`config.mk`:
```
export PLATFORM = ihp-sg13g2
export DESIGN_NAME = yantra_thermal_monitor
export DESIGN_NICKNAME = d
export VERILOG_FILES = /design/src/rtl/yantra_thermal_monitor.sv
export SDC_FILE = /design/constraint.sdc
export NUM_CORES = 1
export LEC_CHECK = 0
export ABC_CLOCK_PERIOD_IN_PS = 2250
export BUFFER_PORTS_ARGS = -buffer_cell sg13g2_buf_2
export CAP_MARGIN = 15
export CORE_MARGIN = 25
export CORE_UTILIZATION = 59
export DETAILED_ROUTE_END_ITERATION = 10
export PLACE_DENSITY_LB_ADDON = 0.25
export SLEW_MARGIN = 20
export SYNTH_ARGS = -nofsm -noshare
export SYNTH_HDL_FRONTEND = slang
export SYNTH_SLANG_ARGS = --single-unit
```
`constraint.sdc`:
```
create_clock -name clk -period 2.25 [get_ports clk]
set_input_delay 0.1125 -clock clk [delete_from_list [all_inputs] [get_ports clk]]
set_output_delay 0.1125 -clock clk [all_outputs]
set_load 0.03 [all_outputs]
```
`src/rtl/yantra_thermal_monitor.sv`:
```
// Windowed per-layer activity integrator with hysteretic hot flags and a registered readout port.
// Optional peak-hold registers are enabled by defining YANTRA_TMON_PEAK_EN.

module yantra_tmon_lane #(
   parameter int WINDOW_LOG2 = 8,
   parameter int HOT_THRESH  = 192,
   parameter int COOL_THRESH = 128
) (
   input  logic       clk,
   input  logic       rst_n,
   input  logic       i_enable,
   input  logic       i_act,
   input  logic       i_close,
   output logic [7:0] o_snap,
   output logic [7:0] o_snap_nxt,
   output logic       o_hot,
   output logic       o_hot_nxt
);
   localparam logic [7:0] HOT_T  = 8'(HOT_THRESH);
   localparam logic [7:0] COOL_T = 8'(COOL_THRESH);

   logic [WINDOW_LOG2:0] r_cnt;
   logic [WINDOW_LOG2:0] w_final;
   logic [7:0]           r_snap;
   logic                 r_hot;

   // The closing cycle's own activity is part of the window.
   assign w_final = r_cnt + {{WINDOW_LOG2{1'b0}}, i_act};

   generate
      if (WINDOW_LOG2 >= 8) begin : g_shr
         logic [WINDOW_LOG2:0] w_shr;
         assign w_shr      = w_final >> (WINDOW_LOG2 - 8);
         assign o_snap_nxt = (w_shr > (WINDOW_LOG2+1)'(255)) ? 8'hFF : w_shr[7:0];
      end else begin : g_shl
         logic [8:0] w_shl;
         assign w_shl      = {w_final, {(8-WINDOW_LOG2){1'b0}}};
         assign o_snap_nxt = w_shl[8] ? 8'hFF : w_shl[7:0];
      end
   endgenerate

   assign o_hot_nxt = (o_snap_nxt >= HOT_T)  ? 1'b1 :
                      (o_snap_nxt <  COOL_T) ? 1'b0 : r_hot;

   always_ff @(posedge clk or negedge rst_n) begin
      if (!rst_n) begin
         r_cnt  <= '0;
         r_snap <= 8'h00;
         r_hot  <= 1'b0;
      end else if (i_close) begin
         r_cnt  <= '0;
         r_snap <= o_snap_nxt;
         r_hot  <= o_hot_nxt;
      end else if (i_enable && i_act) begin
         r_cnt  <= r_cnt + 1'b1;
      end
   end

   assign o_snap = r_snap;
   assign o_hot  = r_hot;
endmodule

module yantra_thermal_monitor #(
   parameter int WINDOW_LOG2 = 8,
   parameter int HOT_THRESH  = 192,
   parameter int COOL_THRESH = 128
) (
   input  logic       clk,
   input  logic       rst_n,
   input  logic       enable,
   input  logic [7:0] activity,
   input  logic       peak_clr,
   input  logic [3:0] rd_addr,
   output logic [7:0] rd_data,
   output logic [7:0] hot,
   output logic       alarm,
   output logic       window_done
);
   localparam int NUM_LANES = 8;
   localparam logic [WINDOW_LOG2-1:0] WIN_LAST = '1;

   logic [WINDOW_LOG2-1:0]          r_win_cnt;
   logic [6:0]                      r_win_idx;
   logic                            r_alarm;
   logic                            r_done;
   logic [7:0]                      r_rd_data;
   logic                            w_close;
   logic [NUM_LANES-1:0][7:0]       w_snap;
   logic [NUM_LANES-1:0][7:0]       w_snap_nxt;
   logic [NUM_LANES-1:0]            w_hot;
   logic [NUM_LANES-1:0]            w_hot_nxt;
   logic [7:0]                      w_rd_peak;
   logic [7:0]                      w_rd_pidx;
   logic [7:0]                      w_rd;

   assign w_close = enable && (r_win_cnt == WIN_LAST);

   genvar g;
   generate
      for (g = 0; g < NUM_LANES; g++) begin : g_lane
         yantra_tmon_lane #(
            .WINDOW_LOG2 (WINDOW_LOG2),
            .HOT_THRESH  (HOT_THRESH),
            .COOL_THRESH (COOL_THRESH)
         ) u_lane (
            .clk        (clk),
            .rst_n      (rst_n),
            .i_enable   (enable),
            .i_act      (activity[g]),
            .i_close    (w_close),
            .o_snap     (w_snap[g]),
            .o_snap_nxt (w_snap_nxt[g]),
            .o_hot      (w_hot[g]),
            .o_hot_nxt  (w_hot_nxt[g])
         );
      end
   endgenerate

   always_ff @(posedge clk or negedge rst_n) begin
      if (!rst_n) begin
         r_win_cnt <= '0;
         r_win_idx <= 7'd0;
         r_alarm   <= 1'b0;
         r_done    <= 1'b0;
      end else begin
         r_done <= w_close;
         if (enable) r_win_cnt <= r_win_cnt + 1'b1;
         if (w_close) begin
            r_win_idx <= r_win_idx + 1'b1;
            r_alarm   <= |w_hot_nxt;
         end
      end
   end

`ifdef YANTRA_TMON_PEAK_EN
   logic [7:0] r_peak;
   logic [2:0] r_peak_idx;
   logic [7:0] w_max;
   logic [2:0] w_max_idx;

   // Strict compare so the lowest layer index wins ties.
   always_comb begin
      w_max     = w_snap_nxt[0];
      w_max_idx = 3'd0;
      for (int i = 1; i < NUM_LANES; i++) begin
         if (w_snap_nxt[i] > w_max) begin
            w_max     = w_snap_nxt[i];
            w_max_idx = 3'(i);
         end
      end
   end

   always_ff @(posedge clk or negedge rst_n) begin
      if (!rst_n) begin
         r_peak     <= 8'h00;
         r_peak_idx <= 3'd0;
      end else if (peak_clr) begin
         r_peak     <= w_close ? w_max : 8'h00;
         r_peak_idx <= w_close ? w_max_idx : 3'd0;
      end else if (w_close && (w_max > r_peak)) begin
         r_peak     <= w_max;
         r_peak_idx <= w_max_idx;
      end
   end

   assign w_rd_peak = r_peak;
   assign w_rd_pidx = {5'b0, r_peak_idx};
`else
   logic w_unused_peak_clr;
   assign w_unused_peak_clr = peak_clr;
   assign w_rd_peak         = 8'h00;
   assign w_rd_pidx         = 8'h00;
`endif

   always_comb begin
      w_rd = 8'h00;
      if (!rd_addr[3]) begin
         w_rd = w_snap[rd_addr[2:0]];
      end else begin
         case (rd_addr[2:0])
            3'd0:    w_rd = w_hot;
            3'd1:    w_rd = {r_alarm, r_win_idx};
            3'd2:    w_rd = w_rd_peak;
            3'd3:    w_rd = w_rd_pidx;
            default: w_rd = 8'h00;
         endcase
      end
   end

   // Readout stays live while sampling is frozen.
   always_ff @(posedge clk or negedge rst_n) begin
      if (!rst_n) r_rd_data <= 8'h00;
      else        r_rd_data <= w_rd;
   end

   assign rd_data     = r_rd_data;
   assign hot         = w_hot;
   assign alarm       = r_alarm;
   assign window_done = r_done;
endmodule
```
==> summary.md, run 1 <==
| Metric | Value |
|---|---|
| Status | finished with violations |
| Failing checks | max-fanout violations |
| First-pass GRT wire length | 45200 um |
| Die X | 220 um |
| WHS | 0.0496 ns |
| Initial drt markers | 456 |
| Setup Crit Path Kind | reg2reg |
| Fmax | 613 MHz |
| Vias in the first global route | 7047 |
| Critical path launch point type | flip-flop |
| Critical Path RT | 2.49 ns |
| Top cell type's share of synthesized area | 48.4% |
| Syn avg cell area | 16.7 um^2 |
| Worst Hold Path Cells | 3 |
| Finished Cell Area | 18700 um^2 |
| Sink Count | 169 |
| TritonRoute pass-1 iters | 4 |
| Synth Warn # | 1 |
| Worst flop-to-flop path endpoint | g_lane[6].u_lane.o_snap[5] |
| Sequential element share of the synthesized area | 48.4% |
| CTS Buf Count | 49 |
| Worst vdd ir | 4.53 mV |
| Worst hold endpoint | rd_data[0] |
| Leak | 724 nW |
| Initial core utilization | 60.7% |
| Clk pwr share | 34.7% |
| Pins Over Slew Limit | 0 |
| Cell Int Power | 7.14 mW |
| Crit. End Element | flip-flop |
| Mapped Nets | 1041 |
| Final GP Congestion | 0.474 |
| Metal3 Resource Use GR | 12.6% |
| Clk Latency, worst-skew pair | 0.38 ns |
| Initial antenna violation count | 0 |
| PortBufs | 32 |
| Die Ht | 220 um |
| Largest area contributor in the netlist | dfrbpq_1 |
| Most common cell in the netlist | dfrbpq_1 |
| Drt drc | 0 |
| Reg power frac | 54.6% |
| Grt Metal2 use | 19.9% |
| FF-to-FF path depth | 7 |
| Sw frac | 20.5% |
| Setup TNS | 0 ns |
| Post-synth top cells | dfrbpq_1, nor2_1, buf_1, nand2_1 |
| Max_cap viols | 0 |
| Post-CTS Setup Inserts | 0 |
| DR WL Metal4 | 550 um |
| Grt total ovfl | 0 |
| Dpl cell area | 17100 um^2 |
| Post-CTS Resized | 0 |
| Metal4 GRT Util | 0.118% |
| Die Area | 48500 um^2 |
| Combinational share of power | 10.6% |
| Final period util | 72.5% |
| Clock Path Buffers | 3 |
| FF+latch count, synth | 169 |
| CP arrival | 1.87 ns |
| H-tree levels | 5 |
| Final Power | 8.98 mW |
| Final Util | 66.5% |
| Distinct cells, synth | 32 |
| RSZ-0062 raised after global routing | no |
| Clk slew on worst S/H paths | 0.03 ns |
| Largest net degree at the start of global routing | 17 |
| Site row count | 44 |
| Max-fanout violation count | 1 |
| Fraction of layout cells with a size suffix above 1 | 8.32% |
| Vias/cell | 6.35 |
| Hold Path Class | in2reg |
| # Taps | 0 |
| HP Start | rd_addr[2] |
| Final hold vios | 0 |
| Routed vias | 6944 |
| Post-route minimum period | 1.63 ns |
| Drt wl/cell | 25.7 um |
| Post-Syn Instances | 1025 |
| TritonCTS clock tree | done |
| Top FF cell, synth | dfrbpq_1 |
| WL Metal3 | 12400 um |
| Mapped cell area | 17100 um^2 |
| Critical Path Fanout Max | 8 |
| Clock Skew | 0.00680 ns |
| Gr usage total | 7.96% |
| Synth area leaders | dfrbpq_1, xnor2_1, xor2_1, nor2_1, buf_1 |
| Detail Placement HPWL | 20800 um |
| Final setup vio count | 0 |
| WL Metal2 | 15200 um |
| Total core area | 28200 um^2 |
| Slew HR | 87.9% |
| Clock root buffer | buf_8 |
| Reg-to-reg startpoint | r_win_cnt[1] |
| P_sw | 1.84 mW |
| Top Usage Layer GRT | Metal2 |
| Layout Nets | 1103 |
| Layout Area Growth over Synthesis | 9.53% |
| Flop-to-flop setup slack | 0.62 ns |
| I/O pin total | 34 |
| PD cells | 479 nW/um^2 |
| Inserted Diodes | 0 |
| Antenna-violating nets left | 0 |
| Worst Max-Slew Pin Slew | 0.304 ns |
| Routed WL | 28100 um |
[metal layers]
metal | vias up | part of all wire (%)
Metal5 | - | 0
Metal4 | 0 | 2.0
Metal1 | 3701 | -
Metal2 | 3140 | 54
Metal3 | 103 | 44
[power groups by stage]
stage | sequential [mW] | combinational (mW) | clock (mW)
after global routing | 4.95 | 1.07 | 3.28
after CTS | 4.90 | 0.961 | 3.14
after global placement | 4.91 | 0.923 | 0
after detailed placement | 4.93 | 0.939 | 0
after floorplan | 4.70 | 0.993 | 0
final | 4.90 | 0.956 | 3.12
[how the worst max path moves through the flow]
stage                 startpoint                         end  slack (ns)  cells past startpoint
finish              r_win_cnt[1]  g_lane[6].u_lane.o_snap[5]        0.62                      7
detailed placement        enable  g_lane[6].u_lane.o_snap[5]        0.58                      8
global placement          enable  g_lane[7].u_lane.o_snap[0]        0.61                      8
global route        r_win_cnt[1]   g_lane[1].u_lane.r_cnt[2]        0.50                      7
floorplan           r_win_cnt[1]                r_win_idx[6]        0.85                      9
CTS                 r_win_cnt[1]   g_lane[1].u_lane.r_cnt[2]        0.63                      7
[critical path: stages (launching register included)]
cell and delay [ns]:
dfrbpq_1 0.20, and4_1 0.24, and4_2 0.24, and2_1 0.18
buf_4 0.17, buf_1 0.17, and2_1 0.21, a22oi_1 0.09
[flip-flops by register name, indices dropped and copies added, names as in the netlist]
signal	cells
window_done	1
r_win_idx	7
g_lane.u_lane.o_hot	8
r_win_cnt	8
alarm	1
rd_data	8
g_lane.u_lane.o_snap	64
g_lane.u_lane.r_cnt	72
[repair_timing]
| item | in CTS | in global routing |
|---|---|---|
| endpoints found under the hold margin | 11 | 0 |
| endpoints found under the setup margin | 0 | 0 |
| hold buffers | 8 | 0 |
[stage by stage]
step                      setup WS (ns)  instances
after floorplan                   0.854       1025
after CTS                         0.633       1094
after detailed placement          0.576       1028
final                             0.619       1094
after global placement            0.605       1028
after global routing              0.502       1094
[kinds of logic after synthesis]
family                 share of synthesized area (%)
AND/OR/NAND/NOR                                 18.0
flip-flops                                      48.4
multiplexers                                    4.52
buffers and inverters                           8.20
XOR/XNOR                                        11.3
AO/OA/AOI/OAI                                   9.65
[cell type report]
| cell class | count | area [um^2] |
|---|---|---|
| flip-flops and latches | 169 | 8280 |
| repair buffers | 134 | 1120 |
| clock buffers | 49 | 1500 |
| multi-input cells | 666 | 7430 |
| clock inverters | 9 | 49.0 |
| fillers | 1291 | 9440 |
| inverters | 67 | 365 |
[cell usage in the layout, fill, tap and decap left out]
| cell | synthesis | routed |
|---|---|---|
| dfrbpq_1 | 169 | 169 |
| buf_2 | 25 | 35 |
| dlygate4sd3_1 | 0 | 8 |
| or3_1 | 6 | 6 |
| nor2_2 | 4 | 4 |
| xor2_1 | 66 | 66 |
| a22oi_1 | 51 | 51 |
| nor4_1 | 2 | 2 |
| and2_1 | 11 | 11 |
| inv_1 | 67 | 76 |
| and3_1 | 14 | 14 |
| buf_8 | 3 | 33 |
| a21oi_2 | 1 | 1 |
| nand2_1 | 71 | 71 |
| or2_1 | 17 | 17 |
| nand4_1 | 20 | 20 |
| buf_1 | 88 | 90 |
| nand3_1 | 61 | 61 |
| buf_16 | 0 | 16 |
| xnor2_1 | 67 | 67 |
| mux4_1 | 16 | 16 |
| nand3b_1 | 1 | 1 |
| nor3_1 | 13 | 13 |
| nand2b_1 | 3 | 3 |
| a21o_1 | 15 | 15 |
| nor2b_1 | 5 | 5 |
| and4_1 | 15 | 15 |
| nor2_1 | 107 | 107 |
| buf_4 | 7 | 1 |
| and4_2 | 1 | 1 |
| a21oi_1 | 39 | 39 |
| mux2_1 | 9 | 9 |
| o21ai_1 | 37 | 37 |
| a221oi_1 | 14 | 14 |
(Power assumes the default switching activity.)
==> run 2, diff against run 1 <==
ABC_AREA = 1   (was not set)
ABC_CLOCK_PERIOD_IN_PS = 1500   (was 2250)
CORE_UTILIZATION = 55   (was 59)
clock period = 1.5 ns   (was 2.25 ns; I/O delays follow)
==> run 2 against run 1 <==
Net effect:
- the run ends with max-fanout violations, negative setup slack unresolved
- clock skew grew 0.0082 ns
- first-iteration DRC count shrank 6.4%
- count of clock-buffer cells in the layout did not move
- sequential share of layout area decreased by 1.5 points
- final cell count is 21% higher
- area after synthesis is 4.9% lower
- wire length rose by 11%
- highest routed layer is now Metal5
- global-route usage increased by 0.60 points
- worst setup slack worse by 0.69 ns
- critical endpoint is now r_win_idx[6]
- critical path depth is 5 higher
==> summary.md, run 2 <==
| Metric | Value |
|---|---|
| Status | finished with violations |
| Failing checks | max-fanout violations, negative setup slack |
| CP Launch Point | r_win_cnt[1] |
| Hold Path Class | in2reg |
| Sink Count | 169 |
| Setup Crit Path Kind | reg2reg |
| Layout Nets | 1335 |
| Max_cap viols | 0 |
| WHS | 0.0324 ns |
| Post-synth top cells | dfrbpq_1, inv_1, nand2_1, nor2_1, a21oi_1 |
| Clock Skew | 0.0150 ns |
| Routed vias | 8010 |
| Top FF cell, synth | dfrbpq_1 |
| Final worst setup slack | -0.0670 ns |
| Mapped cell area | 16300 um^2 |
| Finished Cell Area | 19400 um^2 |
| Worst Max-Slew Pin Slew | 0.470 ns |
| Clk slew on worst S/H paths | 0.03 ns |
| Layout Area Growth over Synthesis | 19.2% |
| Largest area contributor in the netlist | dfrbpq_1 |
| Final setup vio count | 3 |
| Pins Over Slew Limit | 0 |
| Fraction of layout cells with a size suffix above 1 | 12.3% |
| Clock root buffer | buf_8 |
| Clk Latency, worst-skew pair | 0.38 ns |
| Synth Warn # | 1 |
| Initial core utilization | 55.9% |
| Grt total ovfl | 0 |
| Critical path launch point type | flip-flop |
| Top cell type's share of synthesized area | 50.9% |
| Antenna-violating nets left | 0 |
| Final period util | 104% |
| Gr usage total | 8.56% |
| Die Area | 49300 um^2 |
| # Taps | 0 |
| Slew HR | 81.2% |
| Final Power | 14.8 mW |
| Distinct cells, synth | 27 |
| Most frequent cells in the layout | dfrbpq_1, inv_1, nand2_1, buf_1, a21oi_1 |
| Largest net degree at the start of global routing | 17 |
| Inserted Diodes | 0 |
| Flop-to-flop setup slack | -0.07 ns |
| Reg-to-reg startpoint | r_win_cnt[1] |
| First-pass GRT wire length | 49400 um |
| Post-Syn Instances | 1118 |
| Worst flop-to-flop path endpoint | r_win_idx[6] |
| Dpl cell area | 17400 um^2 |
| Final GP Congestion | 0.524 |
| TritonRoute pass-1 iters | 5 |
| TritonCTS clock tree | done |
| Critical Path Fanout Max | 3 |
| FF-to-FF path depth | 12 |
| Die Ht | 222 um |
| Max-fanout violation count | 1 |
| Setup TNS | -0.153 ns |
| I/O pin total | 34 |
| Initial drt markers | 427 |
| Post-route minimum period | 1.57 ns |
| Sequential element share of the synthesized area | 50.9% |
| PD cells | 760 nW/um^2 |
| Initial antenna violation count | 0 |
| Final hold vios | 0 |
| Leak | 746 nW |
| CTS Buf Count | 49 |
| Syn avg cell area | 14.6 um^2 |
| Synth area leaders | dfrbpq_1, a21oi_1, nand2_1, nor2_1, inv_1 |
| Max FFs per register | 72 |
| Mapped Nets | 1134 |
| Fmax | 638 MHz |
| Drt drc | 0 |
| FF+latch count, synth | 169 |
| Commonest non-fill, non-tap cell in the layout | dfrbpq_1 |
| Routed WL | 31200 um |
| Critical Path RT | 1.75 ns |
| RSZ-0062 raised after global routing | yes |
| Vias in the first global route | 8100 |
| Vias/cell | 6.04 |
| Total core area | 29100 um^2 |
| Largest Register | g_lane.u_lane.r_cnt |
| CP arrival | 1.82 ns |
| Fillers | 1390 |
| Drt wl/cell | 23.5 um |
| Critical Path Sink | r_win_idx[6] |
| Worst vdd ir | 17.5 mV |
| Crit. End Element | flip-flop |
| PortBufs | 32 |
| Detail Placement HPWL | 23400 um |
| H-tree levels | 5 |
| Site row count | 45 |
| Clock Path Buffers | 3 |
| Die X | 222 um |
| Most common cell in the netlist | dfrbpq_1 |
[run 2: worst min path at each step]
stage / slack [ns] / startpoint / end / depth (start not counted)
detailed placement: 0.28 / r_win_idx[6] / r_win_idx[6] / 1
global route: 0.04 / activity[7] / g_lane[7].u_lane.o_hot / 5
global placement: 0.27 / r_win_idx[6] / r_win_idx[6] / 1
floorplan: 0.17 / rst_n / alarm / 0
CTS: 0.02 / activity[6] / g_lane[6].u_lane.o_snap[0] / 4
finish: 0.03 / activity[6] / g_lane[6].u_lane.o_snap[0] / 4
[run 2: timing repair]
| action | in CTS | in global routing |
|---|---|---|
| pin swaps | 6 | 16 |
| hold endpoints to repair | 8 | 0 |
| hold buffers | 2 | 0 |
| setup endpoints to repair | 5 | 120 |
| gates resized for setup | 9 | 51 |
| setup buffers | 12 | 12 |
[run 2: metrics by stage]
stage | setup slack, ns | cells | util [%]
2_1_floorplan | -0.00775 | 1118 | -
3_3_place_gp | 0.0283 | 1245 | 59.6
3_5_place_dp | -0.0396 | 1245 | 59.6
4_1_cts | -0.0232 | 1317 | 65.6
5_1_grt | -0.167 | 1326 | 66.6
6_report | -0.0670 | 1326 | 66.6
[run 2: logic make-up (layout without fill, tap and decap cells)]
group                  after synthesis  count (layout)  share of synthesized area, %
XOR/XNOR                            58              58                          5.17
buffers and inverters              217             425                          7.94
AO/OA/AOI/OAI                      268             268                          16.1
flip-flops                         169             169                          50.9
AND/OR/NAND/NOR                    406             406                          19.9
[run 2: worst max-delay path, stage by stage, from the launching register on]
cell	delay (ns)
dfrbpq_1	0.18
nand3_1	0.13
nor3_2	0.12
nand3_1	0.09
buf_1	0.09
nor3_2	0.09
buf_8	0.11
inv_8	0.03
nor2b_2	0.06
nand3_1	0.11
buf_4	0.12
nor4_2	0.17
xor2_1	0.13
[run 2: layout make-up]
type	count	area, um^2	share of cell area [%]
clock buffer	49	1500	7.75
clock inverter	9	49.0	0.252
inverter	158	876	4.51
multi-input combinational	732	6830	35.2
sequential	169	8280	42.6
timing repair buffer	209	1870	9.64
[run 2: report_power, final]
part | internal [mW] | switching (mW)
clock network | 3.18 | 1.47
registers | 7.08 | 0.402
logic | 1.05 | 1.57
total | 11.3 | 3.44
[run 2: metal layers]
layer	GRT usage, %	wire [um]	vias to the layer above
Metal1	-	-	4216
Metal2	20.4	15800	3617
Metal3	14.1	14200	172
Metal4	0.461	1100	5
Metal5	0	50	-
==> run 3, diff against run 2 <==
ABC_CLOCK_PERIOD_IN_PS = 1800   (was 1500)
CORE_UTILIZATION = 59   (was 55)
clock period = 1.8 ns   (was 1.5 ns; I/O delays follow)
==> run 3 against run 2 <==
Net effect:
- utilization increased by 2.6 points
- largest cell class unchanged
- the run ends with max-fanout violations unresolved
- design area decreased by 4.1%
- count of clock-buffer cells in the layout unchanged
- register-to-register slack improved by 0.22 ns
- sequential power decreased by 15%
==> summary.md, run 3 (same netlist as run 2, synthesis figures left out) <==
| Metric | Value |
|---|---|
| Hold Path Class | in2reg |
| Leak | 636 nW |
| Most frequent cells in the layout | dfrbpq_1, inv_1, nand2_1, nor2_1, a21oi_1 |
| Sink Count | 169 |
| Slew HR | 80.7% |
| Antenna-violating nets left | 0 |
| Final GP Congestion | 0.505 |
| Post-route minimum period | 1.65 ns |
| Vias in the first global route | 7944 |
| Grt total ovfl | 0 |
| Finished Cell Area | 18600 um^2 |
| Worst hold endpoint | g_lane[0].u_lane.o_snap[1] |
| I/O pin total | 34 |
| Worst vdd ir | 8.84 mV |
| RSZ-0062 raised after global routing | no |
| Final setup vio count | 0 |
| Pins Over Slew Limit | 0 |
| Layout Area Growth over Synthesis | 14.4% |
| Largest Register | g_lane.u_lane.r_cnt |
| Critical path launch point type | flip-flop |
| Vias/cell | 6.22 |
| Critical Path Fanout Max | 6 |
| Inserted Diodes | 0 |
| Dpl cells | 1202 |
| Die X | 216 um |
| Dpl cell area | 17000 um^2 |
| Routed WL | 30000 um |
| Initial core utilization | 60.5% |
| Final hold vios | 0 |
| Worst flop-to-flop path endpoint | alarm |
| Initial antenna violation count | 0 |
| Clock Skew | 0.00630 ns |
| Critical Path RT | 2.05 ns |
| Gr usage total | 8.53% |
| Drt wl/cell | 23.7 um |
| Clk Latency, worst-skew pair | 0.37 ns |
| Layout Nets | 1275 |
| P_sw | 2.82 mW |
| Initial drt markers | 438 |
| Worst Max-Slew Pin Slew | 0.483 ns |
| Worst Hold Path Cells | 4 |
| Final period util | 91.8% |
| # Taps | 0 |
| PortBufs | 32 |
| TritonCTS clock tree | done |
| CTS Buf Count | 49 |
| Max FFs per register | 72 |
| Commonest non-fill, non-tap cell in the layout | dfrbpq_1 |
| Die Ht | 216 um |
| Clk slew on worst S/H paths | 0.03 ns |
| H-tree levels | 5 |
| Combinational share of power | 15.9% |
| Site row count | 43 |
| PD cells | 653 nW/um^2 |
| Clk pwr share | 31.9% |
| Failing checks | max-fanout violations |
| Drt drc | 0 |
| CP arrival | 1.90 ns |
| Die Area | 46700 um^2 |
| Fraction of layout cells with a size suffix above 1 | 7.66% |
| FF-to-FF path depth | 12 |
| Fmax | 606 MHz |
| Max_cap viols | 0 |
| Routed vias | 7871 |
| Status | finished with violations |
| HP Start | activity[0] |
| Fin cells | 1266 |
| TritonRoute pass-1 iters | 5 |
| Crit. End Element | flip-flop |
| Detail Placement HPWL | 22500 um |
| Clock Path Buffers | 3 |
| Sw frac | 23.2% |
| First-pass GRT wire length | 48500 um |
| Flop-to-flop setup slack | 0.15 ns |
| Reg power frac | 52.2% |
| Setup Crit Path Kind | reg2reg |
| Cell Int Power | 9.33 mW |
| Setup TNS | 0 ns |
| Clock root buffer | buf_8 |
| Largest net degree at the start of global routing | 17 |
| Max-fanout violation count | 1 |
| Total core area | 26900 um^2 |
| Final Power | 12.2 mW |
| Reg-to-reg startpoint | g_lane[5].u_lane.r_cnt[0] |
run 3: changes by cell type in the layout (fill, tap and decap cells not counted), sizes merged:
| cell | before | now |
|---|---|---|
| buf | 256 | 196 |
run 3: final cells by class:
type	count	area, um^2
Inverter	158	865
Timing Repair Buffer	149	1210
Multi-Input combinational cell	732	6710
Clock buffer	49	1500
Clock inverter	9	49.0
Fill cell	1285	8300
Sequential cell	169	8280
run 3: worst max-delay path: stages, from the launching register on:
cell	delay, ns
dfrbpq_1	0.25
nand3_1	0.12
buf_4	0.10
nor2_1	0.13
nand3_1	0.11
nand2_1	0.07
nand3_1	0.08
nand2_1	0.13
nand2_1	0.13
nand2_1	0.07
nand3_1	0.18
nor2_1	0.09
a21oi_1	0.07
run 3: what timing repair did:
item | 4_1_cts | 5_1_grt
setup buffers | 0 | 4
hold buffers | 2 | 0
gates resized for setup | 0 | 1
endpoints found under the setup margin | 0 | 7
hold endpoints to repair | 4 | 0
run 3: power groups by stage:
stage	logic [mW]	registers (mW)	clock network, mW
global route	2.18	6.41	4.07
floorplan	1.51	6.22	0
detailed placement	1.88	6.37	0
finish	1.94	6.34	3.88
global placement	1.84	6.35	0
CTS	1.92	6.33	3.90
run 3: worst max-delay path by stage:
stage | from | slack, ns | to
floorplan | r_win_cnt[0] | 0.29 | r_win_idx[6]
global placement | r_win_cnt[0] | 0.16 | r_win_idx[6]
finish | g_lane[5].u_lane.r_cnt[0] | 0.15 | alarm
detailed placement | r_win_cnt[0] | 0.12 | r_win_idx[6]
global route | r_win_cnt[0] | 0.01 | r_win_idx[5]
CTS | r_win_cnt[0] | 0.10 | r_win_idx[6]
run 3: layer usage:
layer   GRT usage (%)  up-vias  routed length [um]
Metal5              0        -                   0
Metal4          0.166        0                1090
Metal3           14.1      193               13700
Metal2           20.6     3587               15200
Metal1              -     4091                   -
run 3: per-stage QoR:
step	hold WS, ns	setup slack (ns)	util [%]
6_report	0.0430	0.148	69.2
5_1_grt	0.0373	0.0141	69.2
4_1_cts	0.0348	0.105	69.0
3_5_place_dp	0.283	0.122	63.1
3_3_place_gp	0.282	0.161	63.1
2_1_floorplan	0.187	0.292	-
